===== src/rtl/timer_dev_if.sv =====
// CPU-side register bus of the countdown timer: word select, byte-enabled write, read data and interrupt line.
interface timer_dev_if;
  logic [1:0]  addr;
  logic        we;
  logic [3:0]  be;
  logic [31:0] din;
  logic [31:0] dout;
  logic        irq;

  modport master (output addr, output we, output be, output din, input dout, input irq);
  modport slave  (input addr, input we, input be, input din, output dout, output irq);
endinterface


===== src/rtl/timer_dev.sv =====
// timer_dev: memory-mapped countdown timer (CTRL/PRESET/COUNT) with a maskable pending interrupt.
// Define TIMER_AUTORELOAD_EN to let MODE=01 reload PRESET after each terminal count.
module timer_dev (
  input  logic       clk,
  input  logic       rst,
  timer_dev_if.slave bus
);

  typedef enum logic [1:0] {
    ST_IDLE = 2'd0,
    ST_LOAD = 2'd1,
    ST_CNT  = 2'd2,
    ST_INT  = 2'd3
  } state_e;

  state_e      state_q, state_d;
  logic        en_q, en_d;
  logic [1:0]  mode_q, mode_d;
  logic        im_q, im_d;
  logic        pend_q, pend_d;
  logic        irq_q, irq_d;
  logic [31:0] preset_q, preset_d;
  logic [31:0] count_q, count_d;

  logic        wr_ctrl_s;
  logic        wr_preset_s;
  logic        auto_s;

  function automatic logic [31:0] merge_bytes(input logic [31:0] old_v,
                                               input logic [31:0] new_v,
                                               input logic [3:0]  be_v);
    logic [31:0] res;
    res = old_v;
    for (int i = 0; i < 4; i++) begin
      if (be_v[i]) begin
        res[8*i +: 8] = new_v[8*i +: 8];
      end else begin
        res[8*i +: 8] = old_v[8*i +: 8];
      end
    end
    return res;
  endfunction

  assign wr_ctrl_s   = bus.we && (bus.addr == 2'd0) && bus.be[0];
  assign wr_preset_s = bus.we && (bus.addr == 2'd1);

`ifdef TIMER_AUTORELOAD_EN
  assign auto_s = (mode_q == 2'b01);
`else
  assign auto_s = 1'b0;
`endif

  // Sequencer: idle / load preset / count down / one-cycle terminal state.
  always_comb begin
    state_d = state_q;
    count_d = count_q;
    case (state_q)
      ST_IDLE: begin
        if (en_q) begin
          state_d = ST_LOAD;
        end else begin
          state_d = ST_IDLE;
        end
      end
      ST_LOAD: begin
        count_d = preset_q;
        state_d = ST_CNT;
      end
      ST_CNT: begin
        if (!en_q) begin
          state_d = ST_IDLE;
        end else if (count_q <= 32'd1) begin
          count_d = 32'd0;
          state_d = ST_INT;
        end else begin
          count_d = count_q - 32'd1;
        end
      end
      ST_INT: begin
        if (auto_s) begin
          state_d = ST_LOAD;
        end else begin
          state_d = ST_IDLE;
        end
      end
      default: begin
        state_d = ST_IDLE;
      end
    endcase
  end

  // Register file next state; a terminal count beats a same-cycle PEND clear, a CTRL write beats the one-shot EN clear.
  always_comb begin
    en_d     = en_q;
    mode_d   = mode_q;
    im_d     = im_q;
    pend_d   = pend_q;
    preset_d = preset_q;
    if (wr_ctrl_s) begin
      en_d   = bus.din[0];
      mode_d = bus.din[2:1];
      im_d   = bus.din[3];
    end else if ((state_q == ST_INT) && !auto_s) begin
      en_d = 1'b0;
    end else begin
      en_d = en_q;
    end
    if (state_q == ST_INT) begin
      pend_d = 1'b1;
    end else if (wr_ctrl_s) begin
      pend_d = 1'b0;
    end else begin
      pend_d = pend_q;
    end
    if (wr_preset_s) begin
      preset_d = merge_bytes(preset_q, bus.din, bus.be);
    end else begin
      preset_d = preset_q;
    end
    irq_d = pend_d & im_d;
  end

  // Read mux, combinational from the word select.
  always_comb begin
    bus.dout = 32'd0;
    case (bus.addr)
      2'd0:    bus.dout = {27'd0, pend_q, im_q, mode_q, en_q};
      2'd1:    bus.dout = preset_q;
      2'd2:    bus.dout = count_q;
      default: bus.dout = 32'd0;
    endcase
  end

  assign bus.irq = irq_q;

  // State registers with synchronous reset that overrides any write.
  always_ff @(posedge clk) begin
    if (rst) begin
      state_q  <= ST_IDLE;
      en_q     <= 1'b0;
      mode_q   <= 2'b00;
      im_q     <= 1'b0;
      pend_q   <= 1'b0;
      irq_q    <= 1'b0;
      preset_q <= 32'd0;
      count_q  <= 32'd0;
    end else begin
      state_q  <= state_d;
      en_q     <= en_d;
      mode_q   <= mode_d;
      im_q     <= im_d;
      pend_q   <= pend_d;
      irq_q    <= irq_d;
      preset_q <= preset_d;
      count_q  <= count_d;
    end
  end

endmodule


===== src/flat_wrapper.sv =====
// flat-port wrapper written by rule: the top's interface ports become plain ports
module timer_dev_flat 
  (clk, rst, bus_addr, bus_we, bus_be, bus_din, bus_dout, bus_irq);
  timer_dev_if bus_i ();
  input  logic clk;
  input  logic rst;
  input wire logic [$bits(bus_i.addr)-1:0] bus_addr;
  input wire logic [$bits(bus_i.we)-1:0] bus_we;
  input wire logic [$bits(bus_i.be)-1:0] bus_be;
  input wire logic [$bits(bus_i.din)-1:0] bus_din;
  output wire logic [$bits(bus_i.dout)-1:0] bus_dout;
  output wire logic [$bits(bus_i.irq)-1:0] bus_irq;
  assign bus_i.addr = bus_addr;
  assign bus_i.we = bus_we;
  assign bus_i.be = bus_be;
  assign bus_i.din = bus_din;
  assign bus_dout = bus_i.dout;
  assign bus_irq = bus_i.irq;
  timer_dev u_core (.clk(clk), .rst(rst), .bus(bus_i));
endmodule

===== config.mk =====
export PLATFORM = asap7
export DESIGN_NAME = timer_dev_flat
export DESIGN_NICKNAME = d
export VERILOG_FILES = /design/src/rtl/timer_dev_if.sv /design/src/rtl/timer_dev.sv /design/src/flat_wrapper.sv
export SDC_FILE = /design/constraint.sdc
export NUM_CORES = 1
export LEC_CHECK = 0
export ABC_AREA = 1
export BUFFER_PORTS_ARGS = -buffer_cell BUFx2_ASAP7_75t_R
export CAP_MARGIN = 15
export CORE_MARGIN = 2
export CORE_UTILIZATION = 53
export CORNER = TC
export CTS_CLUSTER_DIAMETER = 15
export DETAILED_ROUTE_END_ITERATION = 10
export PLACE_DENSITY_LB_ADDON = 0.25
export SKIP_LAST_GASP = 1
export SYNTH_ARGS = -nofsm -noshare
export SYNTH_HDL_FRONTEND = slang
export SYNTH_SLANG_ARGS = --single-unit

===== constraint.sdc =====
# times in ps, capacitances in fF
create_clock -name clk -period 230 [get_ports clk]
set_input_delay 23 -clock clk [delete_from_list [all_inputs] [get_ports clk]]
set_output_delay 23 -clock clk [all_outputs]
set_load 2 [all_outputs]

==> impl_metrics.json <==
{
  "status": "finished, violations left",
  "violations": "setup timing",
  "syn_nets": 642,
  "topRoutingLayerUsed": "M5",
  "cp_slowest_cell": "DFFHQNx1",
  "cp_slowest_stage_delay_ps": 57,
  "powerDensity_mw_per_mm2": 10100,
  "wl_m3_um": 828,
  "die_w_um": 15.4,
  "syn_area_um2": 68.5,
  "clock_latency_ps": 63,
  "fin_crit_ps": 255,
  "synth_cells": 601,
  "drc": 0,
  "reg2reg_slack_ps": -25,
  "vias": 5769,
  "timing.final.hold_violations": 0,
  "detail_route.wl_per_cell_um": 1.82,
  "worst-path-stages": 9,
  "tightest_slew_ps": 96.2,
  "ant_nets": 0,
  "reg2reg_to": "u_core.count_q[19]$_SDFFE_PP0P_",
  "timing_worst_setup_path_type": "reg2reg",
  "gp_congestion": 0.581,
  "p_leak_nw": 106,
  "tns_ps": -833,
  "die_y_um": 15.4,
  "nets": 831,
  "whs_path_depth": 4,
  "r2r_cells": 9,
  "wl_m2_um": 560,
  "synth-seq-cells": 72,
  "slew_headroom_pct": 69.9,
  "setup_viol": 48,
  "cts_root_buffer": "BUFx4",
  "m4_length_um": 126,
  "ioPinCount": 74,
  "preCtsSetupSlack_ps": -18.9,
  "dp_hpwl_mm": 1.19,
  "worst-path-buf-inv": 2,
  "grt_use_total_pct": 8.28,
  "fin_crit_sh_pct": 111,
  "seq_area_frac_synth_pct": 30.7,
  "synth.avg_cell_area_um2": 0.114,
  "crit_required_ps": 281,
  "skew_ps": 4.00,
  "cp-start-kind": "register",
  "antenna_cells": 0,
  "grt_pass1_vias": 5556,
  "power_mw": 0.920,
  "syn_to_final_growth_pct": 32.4,
  "cp_cell_sequence": "BUFx3 -> NAND2x2 -> NOR2x1 -> NAND2x1 -> NOR2x1 -> AOI21x1 -> BUFx6f -> OAI21x1 -> AOI21x1",
  "cts-buffers-inserted": 9,
  "maxSlewViolCount": 0,
  "coreArea_um2": 125,
  "setup_ws_ps": -24.7,
  "r2r-start": "u_core.count_q[10]$_SDFFE_PP0P_",
  "endpoint": "u_core.count_q[19]$_SDFFE_PP0P_",
  "drtIter0Drc": 108,
  "placed_cell_area_um2": 82.0,
  "cts_tree": "built",
  "via_per_inst": 6.59,
  "ir_drop_uv": 6160,
  "clk_pin_slew_ps": 23,
  "fill_cells": 653,
  "cap_violations": 0,
  "start_util_pct": 54.8,
  "grt_max_degree": 35,
  "cp_max_fo": 15,
  "synth_cell_type_count": 22,
  "die_area_um2": 236,
  "routed_wl_mm": 1.59,
  "worstSetupEndpointType": "register",
  "crit_start": "u_core.count_q[10]$_SDFFE_PP0P_",
  "drive_above_1_share_pct": 45.0,
  "max_freq_ghz": 3.93,
  "yosys_warnings": 1,
  "grt_pass1_wl_mm": 2.54,
  "final_area_um2": 90.7,
  "cts_buffer_depth": 2,
  "gr-total-overflow": 0,
  "firstDrtPassIters": 2,
  "htreeDepth": 3,
  "worstPathArrival_ps": 305,
  "finish.utilization_pct": 72.6,
  "port_buffers": 73,
  "rows": 41,
  "cts_sinks": 72,
  "worst_hold_path_type": "in2reg",
  "crit_family": "simple AND/OR/NAND/NOR gates",
  "rsz0062_at_grt": "true"
}
-- routing by layer --
metal,GRT usage (%),vias to the layer above
M2,16.7,3092
M7,0,-
M3,17.9,278
M6,0,0
M4,2.42,62
M5,3.03,0
M1,-,2337
-- report_power, final --
group / internal (mW) / switching [mW] / leakage (nW)
combinational: 0.147 / 0.147 / 88.9
sequential: 0.384 / 0.00723 / 15.9
clock: 0.109 / 0.124 / 1.72
total: 0.640 / 0.279 / 106
-- cell usage after synthesis --
| cell type | count | share of area [%] |
|---|---|---|
| AND4x1 | 8 | 1.2 |
| DFFHQNx1 | 72 | 31 |
| NOR2x1 | 37 | 4.7 |
| AO21x1 | 69 | 8.8 |
| AND3x1 | 13 | 1.7 |
| OA211x2 | 33 | 5.6 |
| OAI21x1 | 17 | 2.9 |
| BUFx3 | 4 | 0.51 |
| BUFx2 | 28 | 3.0 |
| NOR3x1 | 7 | 1.6 |
| BUFx4f | 1 | 0.17 |
| AO22x1 | 32 | 6.1 |
| AOI21x1 | 43 | 7.3 |
| NAND3x1 | 1 | 0.23 |
| OA21x2 | 5 | 0.75 |
| AND2x2 | 14 | 1.8 |
| INVx1 | 111 | 7.1 |
| XOR2x2 | 15 | 3.5 |
| BUFx6f | 2 | 0.43 |
| NOR2x2 | 1 | 0.21 |
| NAND2x2 | 5 | 1.1 |
| NAND2x1 | 83 | 11 |
-- cells by family (layout without fill, tap and decap cells) --
| group | after synthesis | in the layout | share of synthesized area (%) |
|---|---|---|---|
| AO/OA/AOI/OAI | 199 | 199 | 31.5 |
| XOR/XNOR | 15 | 15 | 3.51 |
| buffers and inverters | 146 | 338 | 11.2 |
| flip-flops | 72 | 72 | 30.7 |
| AND/OR/NAND/NOR | 169 | 169 | 23.1 |
-- worst min path at each step --
stage,from,end,slack (ps)
floorplan,bus_din[1],u_core.mode_q[0]$_SDFFE_PP0P_,34
global placement,bus_din[1],u_core.mode_q[0]$_SDFFE_PP0P_,52
detailed placement,bus_din[1],u_core.mode_q[0]$_SDFFE_PP0P_,52
CTS,bus_din[8],u_core.preset_q[8]$_SDFFE_PP0P_,5
global route,bus_din[8],u_core.preset_q[8]$_SDFFE_PP0P_,3
finish,bus_din[6],u_core.preset_q[6]$_SDFFE_PP0P_,7
-- repair_timing --
item / in CTS / in global routing
hold endpoints to repair: 5 / 0
pin swaps: 6 / 0
setup buffers: 36 / 13
hold buffers: 6 / 0
gates resized for setup: 58 / 47
endpoints found under the setup margin: 60 / 64
-- state kept, by name, summed over array words and instances (netlist names) --
| name | cells |
|---|---|
| u_core.bus.irq | 1 |
| u_core.count_q | 32 |
| u_core.en_q | 1 |
| u_core.im_q | 1 |
| u_core.mode_q | 2 |
| u_core.pend_q | 1 |
| u_core.preset_q | 32 |
| u_core.state_q | 2 |
-- cell type report --
| class | instances | area, µm² | area share, % |
|---|---|---|---|
| sequential | 72 | 21.0 | 23.1 |
| clock buffer | 14 | 1.46 | 1.61 |
| tap | 82 | 2.39 | 2.64 |
| timing repair buffer | 213 | 19.9 | 21.9 |
| inverter | 111 | 5.38 | 5.93 |
| multi-input combinational | 383 | 40.6 | 44.8 |
-- cell usage in the layout (no fill, tap or decap), types with 32 or more instances in the layout --
cell and count:
INVx1 81, NAND2x1 79, OA211x2 33, BUFx6f 33, NOR2x1 32, AO21x1 69
BUFx3 132, BUFx2 51, AOI21x1 43, DFFHQNx1 72
-- metrics by stage --
stage / hold WS (ps) / instances
floorplan: 33.8 / 601
global placement: 52.1 / 807
detailed placement: 52.4 / 807
CTS: 4.56 / 863
global route: 2.73 / 875
finish: 6.89 / 875
-- tightest hold or removal path, cell delays in order --
cell     delay [ps]
BUFx2            15
INVx1             8
NAND2x1           8
OA211x2          32
(Power assumes the default switching activity.)
